### config.mk
export PLATFORM = asap7
export DESIGN_NAME = muldiv_unit
export DESIGN_NICKNAME = d
export VERILOG_FILES = /design/src/rtl/muldiv_pkg.sv /design/src/rtl/muldiv_unit.sv
export SDC_FILE = /design/constraint.sdc
export NUM_CORES = 1
export LEC_CHECK = 0
export ABC_CLOCK_PERIOD_IN_PS = 1540
export BUFFER_PORTS_ARGS = -buffer_cell BUFx2_ASAP7_75t_R
export CAP_MARGIN = 25
export CORE_MARGIN = 3
export CORE_UTILIZATION = 60
export CORNER = BC
export CTS_CLUSTER_DIAMETER = 30
export DETAILED_ROUTE_END_ITERATION = 6
export PLACE_DENSITY = 0.81
export SYNTH_ARGS = -nofsm -noshare
export SYNTH_HDL_FRONTEND = slang
export SYNTH_SLANG_ARGS = --single-unit
### constraint.sdc
# times in ps, capacitances in fF
create_clock -name clk -period 1540 [get_ports clk]
set_input_delay 231 -clock clk [delete_from_list [all_inputs] [get_ports clk]]
set_output_delay 231 -clock clk [all_outputs]
set_load 1 [all_outputs]
### src/rtl/muldiv_pkg.sv
// Shared definitions for the iterative multiply/divide unit: op codes, FSM states
// and the iteration-counter width helper.
package muldiv_pkg;

  localparam int DEFAULT_WIDTH = 32;

  typedef enum logic [2:0] {
    OP_MULT  = 3'd0,
    OP_MULTU = 3'd1,
    OP_DIV   = 3'd2,
    OP_DIVU  = 3'd3,
    OP_MTHI  = 3'd4,
    OP_MTLO  = 3'd5,
    OP_NOP   = 3'd6
  } op_e;

  typedef enum logic [1:0] {
    ST_IDLE = 2'd0,
    ST_RUN  = 2'd1,
    ST_FIX  = 2'd2
  } state_e;

  // One extra bit so the counter can represent WIDTH itself.
  function automatic int cnt_width(input int width);
    return $clog2(width) + 1;
  endfunction

endpackage

### src/rtl/muldiv_unit.sv
// Iterative HI/LO multiply/divide unit: shift-add multiply and restoring divide,
// one bit per cycle on magnitudes, with sign correction in a final FIX cycle.
module muldiv_unit
  import muldiv_pkg::*;
#(
  parameter int WIDTH = DEFAULT_WIDTH
) (
  input  logic             clk,
  input  logic             rst_n,
  input  logic             start,
  input  logic [2:0]       op,
  input  logic [WIDTH-1:0] a,
  input  logic [WIDTH-1:0] b,
  input  logic             flush,
  output logic             busy,
  output logic             done,
  output logic [WIDTH-1:0] hi,
  output logic [WIDTH-1:0] lo
);

  localparam int CW = cnt_width(WIDTH);

  state_e             state;
  logic [2*WIDTH-1:0] acc;
  logic [WIDTH-1:0]   opd;
  logic [CW-1:0]      cnt;
  logic               is_div;
  logic               neg_lo;
  logic               neg_hi;
  logic               div_zero;

  logic               signed_op;
  logic               a_neg;
  logic               b_neg;
  logic [WIDTH-1:0]   a_mag;
  logic [WIDTH-1:0]   b_mag;

  logic [WIDTH:0]     add_a;
  logic [WIDTH:0]     add_b;
  logic               add_cin;
  logic [WIDTH:0]     sum;
  logic [2*WIDTH-1:0] step_next;

  logic [2*WIDTH-1:0] prod_neg;
  logic [WIDTH-1:0]   quo_fix;
  logic [WIDTH-1:0]   rem_fix;

  always_comb begin
    signed_op = (op == OP_MULT) || (op == OP_DIV);
    a_neg     = signed_op & a[WIDTH-1];
    b_neg     = signed_op & b[WIDTH-1];
    a_mag     = a_neg ? (~a + WIDTH'(1)) : a;
    b_mag     = b_neg ? (~b + WIDTH'(1)) : b;
  end

  // Divide subtracts from the left-shifted partial remainder; bit WIDTH of the
  // difference is the borrow, since that remainder is always below twice the divisor.
  always_comb begin
    if (is_div) begin
      add_a   = acc[2*WIDTH-1:WIDTH-1];
      add_b   = ~{1'b0, opd};
      add_cin = 1'b1;
    end else begin
      add_a   = {1'b0, acc[2*WIDTH-1:WIDTH]};
      add_b   = {1'b0, opd};
      add_cin = 1'b0;
    end
    sum = add_a + add_b + {{WIDTH{1'b0}}, add_cin};

    if (is_div) begin
      if (sum[WIDTH]) begin
        step_next = {acc[2*WIDTH-2:0], 1'b0};
      end else begin
        step_next = {sum[WIDTH-1:0], acc[WIDTH-2:0], 1'b1};
      end
    end else begin
      if (acc[0]) begin
        step_next = {sum, acc[WIDTH-1:1]};
      end else begin
        step_next = {1'b0, acc[2*WIDTH-1:WIDTH], acc[WIDTH-1:1]};
      end
    end
  end

  always_comb begin
    prod_neg = ~acc + (2*WIDTH)'(1);
    if (div_zero) begin
      quo_fix = '1;
    end else if (neg_lo) begin
      quo_fix = ~acc[WIDTH-1:0] + WIDTH'(1);
    end else begin
      quo_fix = acc[WIDTH-1:0];
    end
    rem_fix = neg_hi ? (~acc[2*WIDTH-1:WIDTH] + WIDTH'(1)) : acc[2*WIDTH-1:WIDTH];
  end

  // Remainder takes the dividend's sign, so a zero divisor leaves hi equal to a.
  always_ff @(posedge clk or negedge rst_n) begin
    if (!rst_n) begin
      state    <= ST_IDLE;
      acc      <= '0;
      opd      <= '0;
      cnt      <= '0;
      is_div   <= 1'b0;
      neg_lo   <= 1'b0;
      neg_hi   <= 1'b0;
      div_zero <= 1'b0;
      busy     <= 1'b0;
      done     <= 1'b0;
      hi       <= '0;
      lo       <= '0;
    end else begin
      done <= 1'b0;
      if (flush) begin
        state <= ST_IDLE;
        busy  <= 1'b0;
      end else begin
        case (state)
          ST_IDLE: begin
            if (start) begin
              case (op_e'(op))
                OP_MULT, OP_MULTU, OP_DIV, OP_DIVU: begin
                  acc      <= {{WIDTH{1'b0}}, a_mag};
                  opd      <= b_mag;
                  is_div   <= op[1];
                  neg_lo   <= a_neg ^ b_neg;
                  neg_hi   <= a_neg;
                  div_zero <= op[1] & (b == '0);
                  cnt      <= '0;
                  busy     <= 1'b1;
                  state    <= ST_RUN;
                end
                OP_MTHI: hi <= a;
                OP_MTLO: lo <= a;
                default: ;
              endcase
            end
          end
          ST_RUN: begin
            acc <= step_next;
            cnt <= cnt + CW'(1);
            if (cnt == CW'(WIDTH - 1)) begin
              state <= ST_FIX;
            end
          end
          ST_FIX: begin
            if (is_div) begin
              hi <= rem_fix;
              lo <= quo_fix;
            end else if (neg_lo) begin
              hi <= prod_neg[2*WIDTH-1:WIDTH];
              lo <= prod_neg[WIDTH-1:0];
            end else begin
              hi <= acc[2*WIDTH-1:WIDTH];
              lo <= acc[WIDTH-1:0];
            end
            busy  <= 1'b0;
            done  <= 1'b1;
            state <= ST_IDLE;
          end
          default: state <= ST_IDLE;
        endcase
      end
    end
  end

endmodule

==> metrics.txt <==
Post-CTS Repair Setup Buffers 0; Hold WS 38.7 ps; DRT iter0 DRCs 629; commonest cells after routing, fill and taps aside 321 x AO21x1, 174 x DFFASRHQNx1, 174 x TIEHIx1, 161 x INVx1, 153 x AND2x2; post-route antenna net violation count 0; min Tclk post-route 747 ps; M3 WL 3.19 mm; Tot GR Track Use 10.7%; first-pass GRT wire length 9.77 mm; Worst R2R Start is_div; H-Tree Depth 4; fin nets 2312; worst-path fanout max 106; vias in the first global route 17600; Post-CTS Hold Buffers 0; diodes inserted 0; Syn. warnings 1; Max Cap Viol 0; cells after synthesis 2065; Leakage Power 162 nW; total core area 414 sq um; total CTS buffers 17; Clock Tree Root BUFx4; hold path start lo[24]; mean post-synth cell area 0.123 sq um; global route overflow 0; die height 26.5 um; Clock Path Buffers 2; Skew-Pair Late Insertion Delay 70 ps; M2 Wirelength 2.24 mm; Via Count 20500; Crit Path Category reg2reg; TNS Setup 0 ps; dpl hpwl 5.03 mm; Area Overhead vs Synth 7.15%; synth unique cells 37; die span in x 26.5 um; post-layout util 65.4%; Fmax 1340 MHz; most common cell after layout, fill and taps aside AO21x1; area of the die 704 sq um; status finished clean; largest net degree at the start of global routing 136; Worst IR Drop VDD 1.60 mV; Routability Congestion 0.650; CTS sink cnt 174; row count 75; wire per inst 2.73 um; Slew Limit Headroom 30.2%; drt first pass iters 4; drt drc 0; Worst Setup SP is_div; slew at the pin closest to its max-slew limit 223 ps; Post-Route WL 6.55 mm; final setup violation count 0; CP Launch Type flip-flop; IO Pins 137; synthesized area 253 sq um; post-synthesis sequential area ratio 26.1%; final period utilization 48.5%; Post-CTS Resized 0; vias per cell 8.52; class of the tightest hold or removal check reg2reg; CTS tree done; WL M4 937 um; Initial Util 61.1%; share of cells above drive strength 1 36.9%; pwr dens 4900 nW/um^2; synthesized flop and latch total 174; Clk pin slew, worst setup/hold paths 15 ps; crit end category flip-flop; arrival time worst endpoint 801 ps; Max Clock Skew 7.21 ps; port bufs 136; final hold vios 0; Final Max Slew Viols 0; RSZ-0062 raised after global routing no; Worst EP required 1594 ps
## cells in the mapped netlist
master | n | area share, %
NAND3x1 | 7 | 0.44
OA21x2 | 141 | 5.7
AO221x1 | 42 | 2.4
AO211x2 | 4 | 0.37
AO22x1 | 4 | 0.21
OR2x2 | 49 | 1.7
NOR2x1 | 70 | 2.4
TIEHIx1 | 1 | 0.017
MAJx2 | 14 | 0.73
OAI22x1 | 11 | 0.63
DFFASRHQNx1 | 174 | 26
XNOR2x2 | 122 | 7.7
AOI211x1 | 15 | 1.0
OR5x1 | 6 | 0.28
AO21x1 | 321 | 11
AND2x2 | 153 | 5.3
NOR3x1 | 4 | 0.25
BUFx2 | 170 | 4.9
OA31x2 | 5 | 0.43
OA22x2 | 5 | 0.29
AND4x1 | 37 | 1.5
AOI22x1 | 1 | 0.058
OR4x1 | 11 | 0.44
AND5x1 | 13 | 0.60
OR3x1 | 52 | 1.8
AO32x1 | 18 | 0.83
OAI21x1 | 52 | 2.4
FAx1 | 1 | 0.081
INVx1 | 162 | 2.8
AO31x2 | 4 | 0.37
NAND2x1 | 121 | 4.2
AOI21x1 | 39 | 1.8
XOR2x2 | 55 | 3.5
AO222x2 | 10 | 0.69
AOI221x1 | 3 | 0.24
OA211x2 | 84 | 3.9
AND3x1 | 84 | 2.9
## power by group
part	internal [mW]	total [mW]	switching, mW
clock	0.0733	0.151	0.0775
sequential	0.207	0.301	0.0937
combinational	0.474	0.878	0.404
total	0.755	1.33	0.575
## through the flow
step | power, mW | setup slack [ps] | cells | area [sq um]
after global routing | 1.37 | 805 | 2403 | 271
after detailed placement | 1.17 | 764 | 2369 | 265
after global placement | 1.16 | 774 | 2365 | 264
after CTS | 1.32 | 765 | 2401 | 271
after floorplan | 1.07 | 967 | 2238 | 261
final | 1.33 | 793 | 2403 | 271
## cells by family (layout without fill, tap and decap cells)
family	after synthesis	count (layout)	share of synthesized area (%)
xor+xnor	177	177	11.2
fa+ha+maj	15	15	0.806
simple gates	607	607	21.8
other cells	1	174	0.0173
buf+inv	332	347	7.70
flops	174	174	26.1
compound gates	759	759	32.4
## final timing paths
path                            to  depth (start not counted)  slack [ps]
setup / recovery           acc[59]                         15         793
max in group asynchronous   opd[1]                          2        1257
hold reg to reg             lo[24]                          1          39
min in group asynchronous   hi[15]                          1         170
hold / removal              lo[24]                          1          39
setup reg to reg           acc[59]                         15         793
## cell type report
cell class / instances / area (sq um)
clock buffers: 18 / 3.60
multi-input cells: 1558 / 168
tie cells: 174 / 7.61
inverters: 162 / 7.10
flip-flops and latches: 174 / 66.0
repair buffers: 153 / 12.4
well taps: 150 / 4.37
fillers: 2248 / 143
clock inverters: 14 / 2.52
## sequential cells by signal (all words and copies together) (netlist names)
signal,count
div_zero,1
busy,1
opd,32
hi,32
lo,32
is_div,1
acc,64
neg_lo,1
cnt,6
neg_hi,1
done,1
state,2
## layer usage
layer  share of wire [%]  track usage (%)  vias up
M3                    49             21.7     1756
M4                    14             3.35      150
M2                    34             24.5    11100
M6                 0.061          0.00857        3
M7                 0.061           0.0794        -
M5                   2.6             2.32        5
M1                     -                -     7409
## worst max-delay path, cell delays in order, from the launching register on
cell,delay (ps)
DFFASRHQNx1,86
BUFx12f,32
BUFx6f,23
BUFx16f,27
NAND2x1,46
OAI21x1,15
FAx1,29
AOI21x1,12
OA31x2,21
AO221x1,33
AND3x1,22
OA211x2,31
OR3x1,85
NAND2x1,112
AO211x2,48
AO31x2,16
No activity file was read; power rests on OpenSTA's default activity.
